`src/rtl/vga_sync_capture.sv`:
```
// rtl/vga_sync_capture.sv - VGA receive side: timing measurement, lock FSM, pixel coordinate recovery
module vga_sync_capture #(
  parameter int V_BP        = 31,
  parameter int V_ACTIVE    = 480,
  parameter int LOCK_FRAMES = 2
) (
  input  logic       VGA_CLK,
  input  logic       Reset,
  input  logic       VGA_HS,
  input  logic       VGA_VS,
  input  logic       VGA_BLANK_N,
  input  logic [7:0] Red,
  input  logic [7:0] Green,
  input  logic [7:0] Blue,
  output logic [9:0] Pix_X,
  output logic [9:0] Pix_Y,
  output logic       Pix_Valid,
  output logic [7:0] Red_o,
  output logic [7:0] Green_o,
  output logic [7:0] Blue_o,
  output logic       Locked,
  output logic [9:0] H_Total,
  output logic [9:0] V_Total,
  output logic [9:0] Act_Width,
  output logic       Frame_Done,
  output logic       Sync_Err
);

  typedef enum logic [1:0] {ST_SEARCH, ST_MEASURE, ST_VERIFY, ST_LOCKED} state_t;

  localparam logic [9:0] H_MAX    = 10'h3ff;
  localparam logic [9:0] ROW_BP   = 10'(V_BP);
  localparam logic [9:0] ROW_LAST = 10'(V_ACTIVE - 1);
  localparam logic [9:0] ROW_END  = 10'(V_ACTIVE);
  localparam logic [7:0] LOCK_N   = 8'(LOCK_FRAMES);

  state_t     state, state_n;
  logic       s1_hs, s1_vs, s1_blank;
  logic       p_hs, p_vs, p_blank;
  logic [7:0] s1_red, s1_green, s1_blue;
  logic       hs_fall, vs_fall, vs_rise, bl_rise, bl_fall;
  logic [9:0] h_cnt, line_cnt, last_period, hs_period;
  logic [9:0] run_cnt, x_cnt, x_n;
  logic [9:0] row, row_n, row_skip, row_skip_n;
  logic       rows_on, rows_on_n, row_started, row_started_n;
  logic [7:0] verify_cnt, verify_n;
  logic       violation, lock_ok, valid_n, done_n;

  assign hs_fall   = p_hs & ~s1_hs;
  assign vs_fall   = p_vs & ~s1_vs;
  assign vs_rise   = ~p_vs & s1_vs;
  assign bl_rise   = ~p_blank & s1_blank;
  assign bl_fall   = p_blank & ~s1_blank;
  assign hs_period = h_cnt + 10'd1;
  assign Locked    = (state == ST_LOCKED);
  assign lock_ok   = Locked & ~violation;

  always_ff @(posedge VGA_CLK) begin
    if (Reset) state <= ST_SEARCH;
    else       state <= state_n;
  end

  always_comb begin
    state_n   = state;
    verify_n  = verify_cnt;
    violation = 1'b0;
    case (state)
      ST_SEARCH: begin
        if (vs_fall) state_n = ST_MEASURE;
      end
      ST_MEASURE: begin
        if (h_cnt == H_MAX) begin
          violation = 1'b1;
        end else if (vs_fall) begin
          state_n  = ST_VERIFY;
          verify_n = 8'd0;
        end
      end
      ST_VERIFY, ST_LOCKED: begin
        if (h_cnt == H_MAX || (hs_fall && hs_period != H_Total) ||
            (vs_fall && line_cnt != V_Total)) begin
          violation = 1'b1;
        end else if (vs_fall && state == ST_VERIFY) begin
          verify_n = verify_cnt + 8'd1;
          if (verify_n >= LOCK_N) state_n = ST_LOCKED;
        end
      end
      default: state_n = ST_SEARCH;
    endcase
    if (violation) begin
      state_n  = ST_SEARCH;
      verify_n = 8'd0;
    end
  end

  // Row tracking is resolved combinationally so the row that starts on this
  // BLANK_N rise already applies to its first pixel.
  always_comb begin
    row_n         = row;
    row_skip_n    = row_skip;
    rows_on_n     = rows_on;
    row_started_n = row_started;
    if (vs_rise) begin
      row_n         = 10'd0;
      row_skip_n    = ROW_BP;
      rows_on_n     = 1'b0;
      row_started_n = 1'b0;
    end else if (bl_rise) begin
      if (row_skip != 10'd0) begin
        row_skip_n = row_skip - 10'd1;
      end else if (!row_started) begin
        row_started_n = 1'b1;
        rows_on_n     = 1'b1;
      end else if (rows_on) begin
        row_n = row + 10'd1;
      end
    end else if (bl_fall && rows_on && row == ROW_LAST) begin
      rows_on_n = 1'b0;
    end
    x_n     = bl_rise ? 10'd0 : x_cnt;
    valid_n = lock_ok & s1_blank & rows_on_n & (row_n < ROW_END);
    done_n  = lock_ok & bl_fall & rows_on & (row == ROW_LAST);
  end

  always_ff @(posedge VGA_CLK) begin
    if (Reset) begin
      s1_hs <= 1'b0; s1_vs <= 1'b0; s1_blank <= 1'b0;
      p_hs <= 1'b0; p_vs <= 1'b0; p_blank <= 1'b0;
      s1_red <= 8'd0; s1_green <= 8'd0; s1_blue <= 8'd0;
      h_cnt <= 10'd0; line_cnt <= 10'd0; last_period <= 10'd0;
      run_cnt <= 10'd0; x_cnt <= 10'd0;
      row <= 10'd0; row_skip <= 10'd0; rows_on <= 1'b0; row_started <= 1'b0;
      verify_cnt <= 8'd0;
      H_Total <= 10'd0; V_Total <= 10'd0; Act_Width <= 10'd0;
      Pix_X <= 10'd0; Pix_Y <= 10'd0; Pix_Valid <= 1'b0;
      Red_o <= 8'd0; Green_o <= 8'd0; Blue_o <= 8'd0;
      Frame_Done <= 1'b0; Sync_Err <= 1'b0;
    end else begin
      s1_hs    <= VGA_HS;
      s1_vs    <= VGA_VS;
      s1_blank <= VGA_BLANK_N;
      s1_red   <= Red;
      s1_green <= Green;
      s1_blue  <= Blue;
      p_hs     <= s1_hs;
      p_vs     <= s1_vs;
      p_blank  <= s1_blank;

      if (hs_fall)             h_cnt <= 10'd0;
      else if (h_cnt != H_MAX) h_cnt <= h_cnt + 10'd1;
      if (hs_fall) last_period <= hs_period;
      if (vs_fall)      line_cnt <= 10'd0;
      else if (hs_fall) line_cnt <= line_cnt + 10'd1;

      verify_cnt <= verify_n;
      Sync_Err   <= violation;
      if (state == ST_MEASURE && vs_fall && !violation) begin
        H_Total <= hs_fall ? hs_period : last_period;
        V_Total <= line_cnt;
      end

      if (bl_rise)       run_cnt <= 10'd1;
      else if (s1_blank) run_cnt <= run_cnt + 10'd1;
      if (bl_fall) Act_Width <= run_cnt;

      row         <= row_n;
      row_skip    <= row_skip_n;
      rows_on     <= rows_on_n;
      row_started <= row_started_n;
      x_cnt       <= s1_blank ? x_n + 10'd1 : x_n;

      Pix_Valid  <= valid_n;
      Frame_Done <= done_n;
      if (valid_n) begin
        Pix_X   <= x_n;
        Pix_Y   <= row_n;
        Red_o   <= s1_red;
        Green_o <= s1_green;
        Blue_o  <= s1_blue;
      end
    end
  end

endmodule

```
`config.mk`:
```
export PLATFORM = asap7
export DESIGN_NAME = vga_sync_capture
export DESIGN_NICKNAME = d
export VERILOG_FILES = /design/src/rtl/vga_sync_capture.sv
export SDC_FILE = /design/constraint.sdc
export NUM_CORES = 1
export LEC_CHECK = 0
export BUFFER_PORTS_ARGS = -buffer_cell BUFx3_ASAP7_75t_R
export CAP_MARGIN = 0
export CORE_AREA = 2 2 17.4 17.6
export CORNER = BC
export DETAILED_ROUTE_END_ITERATION = 8
export DIE_AREA = 0 0 19.4 19.6
export HOLD_SLACK_MARGIN = 5.0
export PLACE_DENSITY_LB_ADDON = 0.2
export REMOVE_ABC_BUFFERS = 1
export SYNTH_ARGS = -nofsm -noshare
export SYNTH_HDL_FRONTEND = slang
export SYNTH_SLANG_ARGS = --single-unit
```
`constraint.sdc`:
```
# times in ps, capacitances in fF
create_clock -name VGA_CLK -period 290 [get_ports VGA_CLK]
set_input_delay 0 -clock VGA_CLK [delete_from_list [all_inputs] [get_ports VGA_CLK]]
set_output_delay 0 -clock VGA_CLK [all_outputs]
set_load 2 [all_outputs]
```
`asap7_excerpts/config.mk`:
```
# From asap7/config.mk (excerpt)
# The design's config.mk overrides what is set with ?=.
export DONT_USE_CELLS          = *x1p*_ASAP7* *xp*_ASAP7*
export DONT_USE_CELLS          += SDF* ICG*
export MIN_ROUTING_LAYER       ?= M2
export MIN_CLK_ROUTING_LAYER   ?= M4
export MAX_ROUTING_LAYER       ?= M7
```
`asap7_excerpts/tech.lef`:
```
# From asap7/lef/asap7_tech_1x_201209.lef (excerpt)
LAYER M2
  TYPE ROUTING ;
  DIRECTION HORIZONTAL ;
  WIDTH 0.018 ;
  PITCH 0.045 0.036 ;
END M2
LAYER M3
  TYPE ROUTING ;
  DIRECTION VERTICAL ;
  PITCH 0.036 ;
  WIDTH 0.018 ;
END M3
LAYER M4
  TYPE ROUTING ;
  DIRECTION HORIZONTAL ;
  PITCH 0.048 ;
  WIDTH 0.024 ;
END M4
LAYER M5
  TYPE ROUTING ;
  DIRECTION VERTICAL ;
  PITCH 0.048 ;
  WIDTH 0.024 ;
END M5
LAYER M6
  TYPE ROUTING ;
  DIRECTION HORIZONTAL ;
  PITCH 0.064 ;
  WIDTH 0.032 ;
END M6
LAYER M7
  TYPE ROUTING ;
  DIRECTION VERTICAL ;
  PITCH 0.064 ;
  WIDTH 0.032 ;
  TYPE ROUTING ;
  DIRECTION VERTICAL ;
END M7
# From asap7/lef/asap7sc7p5t_28_R_1x_220121a.lef (excerpt)
SITE asap7sc7p5t
  CLASS CORE ;
  SIZE 0.054 BY 0.270 ;
END asap7sc7p5t
```
`asap7_excerpts/setRC.tcl`:
```
# From asap7/setRC.tcl (excerpt)
# Resistance in kohm and capacitance in fF, per um of wire. Final timing uses extracted values instead.
set_layer_rc -layer M2 -resistance 4.62311E-02 -capacitance 1.84542E-01
set_layer_rc -layer M3 -resistance 3.63251E-02 -capacitance 1.53955E-01
set_layer_rc -layer M4 -resistance 2.03083E-02 -capacitance 1.89434E-01
set_layer_rc -layer M5 -resistance 1.93005E-02 -capacitance 1.71593E-01
set_layer_rc -layer M6 -resistance 1.18619E-02 -capacitance 1.76146E-01
set_layer_rc -layer M7 -resistance 1.25311E-02 -capacitance 1.47030E-01
set_wire_rc -signal -resistance 3.23151E-02 -capacitance 1.73323E-01
set_wire_rc -clock -resistance 5.13971E-02 -capacitance 1.44549E-01
```
`asap7_excerpts/cells.lib`:
```
/* Parts of the Liberty data used for synthesis and timing (excerpt, values as in the source). It
   holds, for a selection of cell families, the type with the most total area after synthesis. It
   also covers part of the worst setup path after layout. Delay tables are given for some arcs of
   that path, cut to the rows and columns near its slews and loads. Units and nominal conditions,
   the same in each file, are given once. Everything else is left out. */
/* asap7/lib/NLDM/asap7sc7p5t_AO_RVT_FF_nldm_211120.lib.gz */
library (asap7sc7p5t_AO_RVT_FF_nldm_211120) {
  delay_model : table_lookup;
  capacitive_load_unit (1,ff);
  leakage_power_unit : "1pW";
  time_unit : "1ps";
  voltage_unit : "1V";
  nom_temperature : 0;
  nom_voltage : 0.77;
  operating_conditions (PVT_0P77V_0C) {
    process : 1;
    temperature : 0;
    voltage : 0.77;
  }
  lu_table_template (delay_template_7x7_x1) {
    variable_1 : input_net_transition;
    variable_2 : total_output_net_capacitance;
  }
  cell (AOI211x1_ASAP7_75t_R) {
    area : 0.17496;
    pin (Y) {
      direction : output;
      function : "(!A1 * !B * !C) + (!A2 * !B * !C)";
      max_capacitance : 46.08;
      timing () {
        related_pin : "A2";
        timing_sense : negative_unate;
        timing_type : combinational;
        cell_fall (delay_template_7x7_x1) {
          index_1 ("10, 20, 40");
          index_2 ("0.72, 1.44");
          values ( \
            "12.9055, 16.0339", \
            "15.9487, 18.989", \
            "20.3911, 24.2984" \
          );
        }
      }
    }
    pin (A1) {
      direction : input;
      capacitance : 0.91577;
      rise_capacitance : 0.9071;
      fall_capacitance : 0.91577;
    }
    pin (A2) {
      direction : input;
      capacitance : 0.997;
      rise_capacitance : 0.981187;
      fall_capacitance : 0.997;
    }
    pin (B) {
      direction : input;
      capacitance : 0.975073;
      rise_capacitance : 0.958762;
      fall_capacitance : 0.975073;
    }
    pin (C) {
      direction : input;
      capacitance : 1.05968;
      rise_capacitance : 1.05968;
      fall_capacitance : 1.05803;
    }
  }
}
/* asap7/lib/NLDM/asap7sc7p5t_INVBUF_RVT_FF_nldm_220122.lib.gz */
library (asap7sc7p5t_INVBUF_RVT_FF_nldm_211120) {
  cell (INVx1_ASAP7_75t_R) {
    area : 0.04374;
    leakage_power () {
      value : 32.6162;
    }
    pin (Y) {
      direction : output;
      function : "!A";
      max_capacitance : 46.08;
    }
    pin (A) {
      direction : input;
      capacitance : 0.683716;
      rise_capacitance : 0.683678;
      fall_capacitance : 0.683716;
    }
  }
}
/* asap7/lib/NLDM/asap7sc7p5t_OA_RVT_FF_nldm_211120.lib.gz */
library (asap7sc7p5t_OA_RVT_FF_nldm_211120) {
  lu_table_template (delay_template_7x7_x1) {
    variable_1 : input_net_transition;
    variable_2 : total_output_net_capacitance;
  }
  cell (OA211x2_ASAP7_75t_R) {
    area : 0.11664;
    leakage_power () {
      value : 109.87;
    }
    pin (Y) {
      direction : output;
      function : "(A1 * B * C) + (A2 * B * C)";
      max_capacitance : 92.16;
    }
    pin (A1) {
      direction : input;
      capacitance : 0.541166;
      rise_capacitance : 0.536639;
      fall_capacitance : 0.541166;
    }
    pin (A2) {
      direction : input;
      capacitance : 0.570419;
      rise_capacitance : 0.570067;
      fall_capacitance : 0.570419;
    }
    pin (B) {
      direction : input;
      capacitance : 0.437017;
      rise_capacitance : 0.437017;
      fall_capacitance : 0.430291;
    }
    pin (C) {
      direction : input;
      capacitance : 0.447261;
      rise_capacitance : 0.447261;
      fall_capacitance : 0.439142;
    }
  }
  cell (OA31x2_ASAP7_75t_R) {
    area : 0.2187;
    pin (Y) {
      direction : output;
      function : "(A1 * B1) + (A2 * B1) + (A3 * B1)";
      max_capacitance : 92.16;
      timing () {
        related_pin : "A2";
        timing_sense : positive_unate;
        timing_type : combinational;
        cell_fall (delay_template_7x7_x1) {
          index_1 ("10, 20");
          index_2 ("1.44, 2.88");
          values ( \
            "18.0389, 20.5606", \
            "20.169, 22.7025" \
          );
        }
      }
    }
    pin (A1) {
      direction : input;
      capacitance : 0.976859;
      rise_capacitance : 0.958731;
      fall_capacitance : 0.976859;
    }
    pin (A2) {
      direction : input;
      capacitance : 0.981166;
      rise_capacitance : 0.965254;
      fall_capacitance : 0.981166;
    }
    pin (A3) {
      direction : input;
      capacitance : 1.15869;
      rise_capacitance : 1.15869;
      fall_capacitance : 1.1571;
    }
    pin (B1) {
      direction : input;
      capacitance : 0.556164;
      rise_capacitance : 0.556164;
      fall_capacitance : 0.54864;
    }
  }
}
/* asap7/lib/NLDM/asap7sc7p5t_SIMPLE_RVT_FF_nldm_211120.lib.gz */
library (asap7sc7p5t_SIMPLE_RVT_FF_nldm_250407) {
  lu_table_template (delay_template_7x7) {
    variable_1 : input_net_transition;
    variable_2 : total_output_net_capacitance;
  }
  cell (AND2x2_ASAP7_75t_R) {
    area : 0.08748;
    cell_leakage_power : 91.3895;
    leakage_power () {
      value : 91.3895;
    }
    pin (Y) {
      direction : output;
      function : "(A * B)";
      max_capacitance : 92.16;
    }
    pin (A) {
      direction : input;
      capacitance : 0.565527;
      rise_capacitance : 0.565527;
      fall_capacitance : 0.554236;
    }
    pin (B) {
      direction : input;
      capacitance : 0.577011;
      rise_capacitance : 0.576139;
      fall_capacitance : 0.577011;
    }
  }
  cell (NAND2x1_ASAP7_75t_R) {
    area : 0.08748;
    cell_leakage_power : 73.0228;
    leakage_power () {
      value : 73.0228;
    }
    pin (Y) {
      direction : output;
      function : "(!A) + (!B)";
      max_capacitance : 46.08;
    }
    pin (A) {
      direction : input;
      capacitance : 1.07898;
      rise_capacitance : 1.07898;
      fall_capacitance : 1.04531;
    }
    pin (B) {
      direction : input;
      capacitance : 1.08055;
      rise_capacitance : 1.07894;
      fall_capacitance : 1.08055;
    }
  }
  cell (OR3x1_ASAP7_75t_R) {
    area : 0.08748;
    pin (Y) {
      direction : output;
      function : "(A) + (B) + (C)";
      max_capacitance : 46.08;
      timing () {
        related_pin : "A";
        timing_sense : positive_unate;
        timing_type : combinational;
        cell_fall (delay_template_7x7) {
          index_1 ("5, 10, 20");
          index_2 ("0.72, 1.44");
          values ( \
            "17.9991, 20.5635", \
            "19.2306, 21.7854", \
            "22.079, 24.6317" \
          );
        }
      }
    }
    pin (A) {
      direction : input;
      capacitance : 0.653695;
      rise_capacitance : 0.653695;
      fall_capacitance : 0.652467;
    }
    pin (B) {
      direction : input;
      capacitance : 0.613187;
      rise_capacitance : 0.60146;
      fall_capacitance : 0.613187;
    }
    pin (C) {
      direction : input;
      capacitance : 0.646268;
      rise_capacitance : 0.633163;
      fall_capacitance : 0.646268;
    }
  }
}
/* asap7/lib/NLDM/asap7sc7p5t_SEQ_RVT_FF_nldm_220123.lib */
library (asap7sc7p5t_SEQ_RVT_FF_nldm_220123) {
  lu_table_template (delay_template_7x7) {
    variable_1 : input_net_transition;
    variable_2 : total_output_net_capacitance;
  }
  cell (DFFHQNx1_ASAP7_75t_R) {
    area : 0.2916;
    leakage_power () {
      value : 150.698;
    }
    pin (QN) {
      direction : output;
      function : "IQN";
      max_capacitance : 46.08;
    }
    pin (CLK) {
      direction : input;
      capacitance : 0.52201;
      rise_capacitance : 0.517449;
      fall_capacitance : 0.52201;
    }
    pin (D) {
      direction : input;
      capacitance : 0.62135;
      rise_capacitance : 0.62135;
      fall_capacitance : 0.619256;
    }
    ff (IQN,IQNN) {
      clocked_on : "CLK";
      next_state : "!D";
    }
  }
  cell (DFFHQNx2_ASAP7_75t_R) {
    area : 0.30618;
    pin (QN) {
      direction : output;
      function : "IQN";
      max_capacitance : 92.16;
      timing () {
        related_pin : "CLK";
        timing_sense : non_unate;
        timing_type : rising_edge;
        cell_fall (delay_template_7x7) {
          index_1 ("10, 20");
          index_2 ("2.88, 5.76, 11.52, 23.04");
          values ( \
            "45.5373, 52.0612, 61.8517, 77.669", \
            "48.2708, 54.794, 64.5851, 80.403" \
          );
        }
      }
    }
    pin (CLK) {
      direction : input;
      capacitance : 0.521959;
      rise_capacitance : 0.517415;
      fall_capacitance : 0.521959;
    }
    pin (D) {
      direction : input;
      capacitance : 0.621553;
      rise_capacitance : 0.621553;
      fall_capacitance : 0.619432;
    }
    ff (IQN,IQNN) {
      clocked_on : "CLK";
      next_state : "!D";
    }
  }
}
```
# Use of the excerpt's cells after synthesis
# cell n area_um2
set synth_cell_usage {}
lappend synth_cell_usage {DFFHQNx1 189 55.112}
lappend synth_cell_usage {NAND2x1 93 8.136}
lappend synth_cell_usage {OA211x2 69 8.048}
lappend synth_cell_usage {AND2x2 71 6.211}
lappend synth_cell_usage {INVx1 120 5.249}
lappend synth_cell_usage {OR3x1 50 4.374}
lappend synth_cell_usage {AOI211x1 3 0.525}
lappend synth_cell_usage {OA31x2 2 0.437}
lappend synth_cell_usage {{other types (26)} 328 34.832}
lappend synth_cell_usage {total 925 122.924}

# Worst setup path after layout, arc by arc
# Loads are pin plus wire capacitance. Wire resistance can move a delay away from a plain table lookup.
dict set report layout_launch {
  path_kind {flip-flop to flip-flop}
  launch_clock_arrival_ps 64.1
}
# cell arc edges wire_delay_in_ps input_slew_ps load_cap_fF cell_delay_ps t_out_ps
set layout_path_arcs {}
lappend layout_path_arcs {DFFHQNx2 CLK->QN rise->fall 0.0 15.8 6.14 54.2 118.3}
lappend layout_path_arcs {XOR2x2 A->Y fall->rise 0.3 30.0 2.26 30.9 149.6}
lappend layout_path_arcs {AOI211x1 A2->Y rise->fall 0.1 11.7 0.84 13.9 163.6}
lappend layout_path_arcs {OR5x1 E->Y fall->fall 0.1 21.1 0.84 34.4 198.1}
lappend layout_path_arcs {OR4x1 A->Y fall->fall 0.1 11.8 1.11 24.7 222.9}
lappend layout_path_arcs {OA31x2 A2->Y fall->fall 0.1 11.9 2.16 19.6 242.6}
lappend layout_path_arcs {BUFx6f A->Y fall->fall 0.2 11.8 4.84 14.8 257.7}
lappend layout_path_arcs {OR3x1 A->Y fall->fall 0.6 8.2 1.36 21.0 279.2}
lappend layout_path_arcs {BUFx6f A->Y fall->fall 0.1 12.2 16.06 18.8 298.1}
lappend layout_path_arcs {OR4x1 C->Y fall->fall 4.0 22.3 1.33 30.4 332.5}
lappend layout_path_arcs {NAND2x1 B->Y fall->rise 0.1 15.0 0.71 8.9 341.5}
dict set report layout_capture {
  arrival_ps 341.6
  required_time_ps 343.9
  setup_slack_ps 2.3
}

==> run summary <==
The flow ran to the end, and the final reports show no timing, DRC or antenna violations. The worst relative slew slack is 0.611, and the number of search-and-repair iterations in the first detailed-routing pass is 4. The final layout contains 1258 nets.

Wires add up to 2.45 mm. The biggest fanout along the worst timing path came out at 19. Once detail routing completed, the nets flagged for antenna violations numbered 0. In the final layout, the multi-input gates occupy 58.8 um2. The chip height works out to 19.6 um.

The type of element launching the critical path is a flop. The average vias per placed instance is 6.53. Entering global routing, the biggest net connects 50 pins. The logs give 66 ps for the latest clock arrival within the worst-skew pair and 1 for the total number of yosys warnings. Static timing analysis puts the maximum clock frequency at 3480 MHz. The floorplan has 57 rows. The tools report the sequential element share of the synthesized area as 0.448.

Relative to the synthesized area, the layout overhead comes to 28.1%. The logs give 157 um2 for the final design area excluding fillers and 55.1 um2 for the register cell area after layout. Setup repair after global routing could not meet its margin everywhere.

In this run the power density over the cells is 13400 mW/mm2. The global router's overall resource usage is 0.0773. Counting I/O delays and the setup requirement, the final critical path takes 288 ps. The primary flip-flop cell chosen by synthesis mapping is DFFHQNx1_ASAP7_75t_R. TritonCTS built the clock tree. The floorplan step defined a core boundary enclosing 236 um2. The logs give 107 for the I/O pin total and 0 for the reported max-cap violation count.

Category of the worst setup path capture point: a flop. The library cell used most frequently in the layout, excluding fill and tap cells, is DFFHQNx1_ASAP7_75t_R. The post-place instance area is 138 um2.

The H-tree was split into 4 levels. The run gives 34 as the count of distinct cell types in the synthesized netlist. The final core utilization was 0.667. The worst hold path begins at Reset. The die covers 380 um2. The fraction of layout instances using a drive strength above 1 works out to 0.483.

The cell at the slowest stage of the critical path is DFFHQNx2_ASAP7_75t_R. The run gives 0 as the count of endpoints failing hold in the final timing report. The largest single stage delay on the critical path is 54 ps. The tools report the instance count of the mapped netlist as 925.

The logs give 189 for the total clock sinks and 0 for the total grt overflow. For the leakage dissipation, the log shows 0.112 uW. Maximum vdd drop: 0.00514 V. After filler insertion, the fill cell instance count of the layout stands at 1165. The run gives 0 as the count of endpoints failing setup in the final report. The number of violations reported at the end of detailed-routing iteration 0 was 199; the x dimension of the die was 19.4 um. At the pin with the least slew margin, the transition time is 125 ps. The tools report the origin of the worst setup path as h_cnt[5]. Share of the clock period used by the worst path: 0.992.

Once placement completed, the tool counted placed cells totaling 1161. Port buffering added 106 buffers. The critical path class is reg2reg.

After detailed routing, the average wire length per cell comes to 1.80 um. In this run the worst hold path is classified as in2reg. Traced cell by cell, the critical path runs through XOR2x2 -> AOI211x1 -> OR5x1 -> OR4x1 -> OA31x2 -> BUFx6f -> OR3x1 -> BUFx6f -> OR4x1 -> NAND2x1. At the end of routability-driven placement, the weighted congestion stood at 0.535. The total clock buffers created by CTS was 17.

Data on the critical path is required at its endpoint by 344 ps. After detailed routing, the number of remaining DRC violations is 0. Once detailed placement completed, the half-perimeter wirelength came to 1.63 mm. 0 antenna diodes ended up in the layout. The number of global-route vias before repair was 8328. The cell sitting at the root of the clock tree is a BUFx4_ASAP7_75t_R.

Clock-pin slew was measured on the worst setup and hold paths at 18 ps. The share of async-settable or async-resettable flops after synthesis is 0, and the number of non-filler instances in the completed layout is 1356. The run gives 2 as the maximum buffer depth of the clock tree.

In this run the critical register-to-register path is launched from h_cnt[5]. Number of synthesized register bits: 189. In the layout the commonest cells are DFFHQNx1_ASAP7_75t_R (188), BUFx2_ASAP7_75t_R (162), BUFx3_ASAP7_75t_R (161), INVx1_ASAP7_75t_R (119), NAND2x1_ASAP7_75t_R (93).

The starting utilization of the core area was 0.521. Global-route wire length before repair: 3.97 mm. Averaged over all synthesized cells, the footprint is 0.133 um2. For the worst setup path, the data arrival time is 342 ps.

Clock skew on the completed layout was measured at 5.94 ps. Overall power consumption after layout is estimated at 2110 uW. The summed instance area of the synthesized netlist was 123 um2.

The number of pins with negative max-slew slack in the final report is 0. The detailed router placed 8856 vias in this run.
[cell families (layout without fill, tap and decap cells)]
| group | after synthesis | count (layout) | share of synthesized area |
|---|---|---|---|
| xor gates and xnor gates | 45 | 45 | 0.0588 |
| and+or+nand+nor | 365 | 365 | 0.272 |
| AOI/OAI and AO/OA | 158 | 158 | 0.146 |
| DFF | 189 | 189 | 0.448 |
| buffers and inverters | 168 | 485 | 0.0744 |
[critical path: cells and delay by family (launching register included)]
family	cells	cell delay, ps
AO/OA/AOI/OAI	2	34
AND/OR/NAND/NOR	5	119
XOR/XNOR	1	31
buffers and inverters	2	34
flip-flops	1	54
[layout make-up]
cell class | instances | share of cell area
multi-input cells | 568 | 0.374
flip-flops and latches | 189 | 0.350
repair buffers | 332 | 0.173
inverters | 121 | 0.0338
clock inverters | 14 | 0.0247
clock buffers | 18 | 0.0242
well taps | 114 | 0.0211
[what timing repair did]
action	in CTS	in global routing
hold buffers	162	0
endpoints found under the hold margin	73	0
pin swaps	0	2
setup buffers	0	1
resized for setup	1	4
endpoints found under the setup margin	1	27
[worst paths after layout]
check | to | slack, ps | cells after the start
setup / recovery | Pix_X[3] | 2 | 10
hold / removal | p_hs | 8 | 5
setup reg to reg | Pix_X[3] | 2 | 10
hold reg to reg | p_vs | 42 | 1
[cell usage after synthesis (15+ instances only)]
library cell | instances | area (um2)
BUFx2_ASAP7_75t_R | 39 | 2.84
OA211x2_ASAP7_75t_R | 69 | 8.05
NAND2x1_ASAP7_75t_R | 93 | 8.14
AND3x1_ASAP7_75t_R | 42 | 3.67
NOR2x1_ASAP7_75t_R | 35 | 3.06
AND4x1_ASAP7_75t_R | 15 | 1.53
OR3x1_ASAP7_75t_R | 50 | 4.37
DFFHQNx1_ASAP7_75t_R | 189 | 55.1
AND2x2_ASAP7_75t_R | 71 | 6.21
OA21x2_ASAP7_75t_R | 24 | 2.45
OR4x1_ASAP7_75t_R | 25 | 2.55
INVx1_ASAP7_75t_R | 120 | 5.25
AO21x1_ASAP7_75t_R | 35 | 3.06
XNOR2x2_ASAP7_75t_R | 30 | 4.81
[through the flow]
stage / setup WS, ps / hold WS (ps) / TNS [ps]
floorplan: -116 / -5.27 / -5526
global placement: -0.840 / 13.0 / -0.872
detailed placement: -0.941 / 13.1 / -1.17
CTS: 1.37 / 5.13 / 0
global route: -2.41 / 5.56 / -8.27
finish: 2.31 / 7.63 / 0
[power breakdown]
part           internal (uW)  switching, uW  total (uW)
registers               1000           13.7        1020
clock network            426            461         887
logic                    114           85.8         200
total                   1540            560        2110
[per-layer routing]
| metal | routed length, um | track usage | up-vias |
|---|---|---|---|
| M1 | - | - | 3683 |
| M6 | 0 | 0 | 0 |
| M5 | 46 | 0.0173 | 0 |
| M4 | 168 | 0.0230 | 69 |
| M3 | 1210 | 0.160 | 354 |
| M2 | 1020 | 0.173 | 4750 |
| M7 | 0 | 0 | - |
Note: power is estimated with default switching activity, not from simulation.
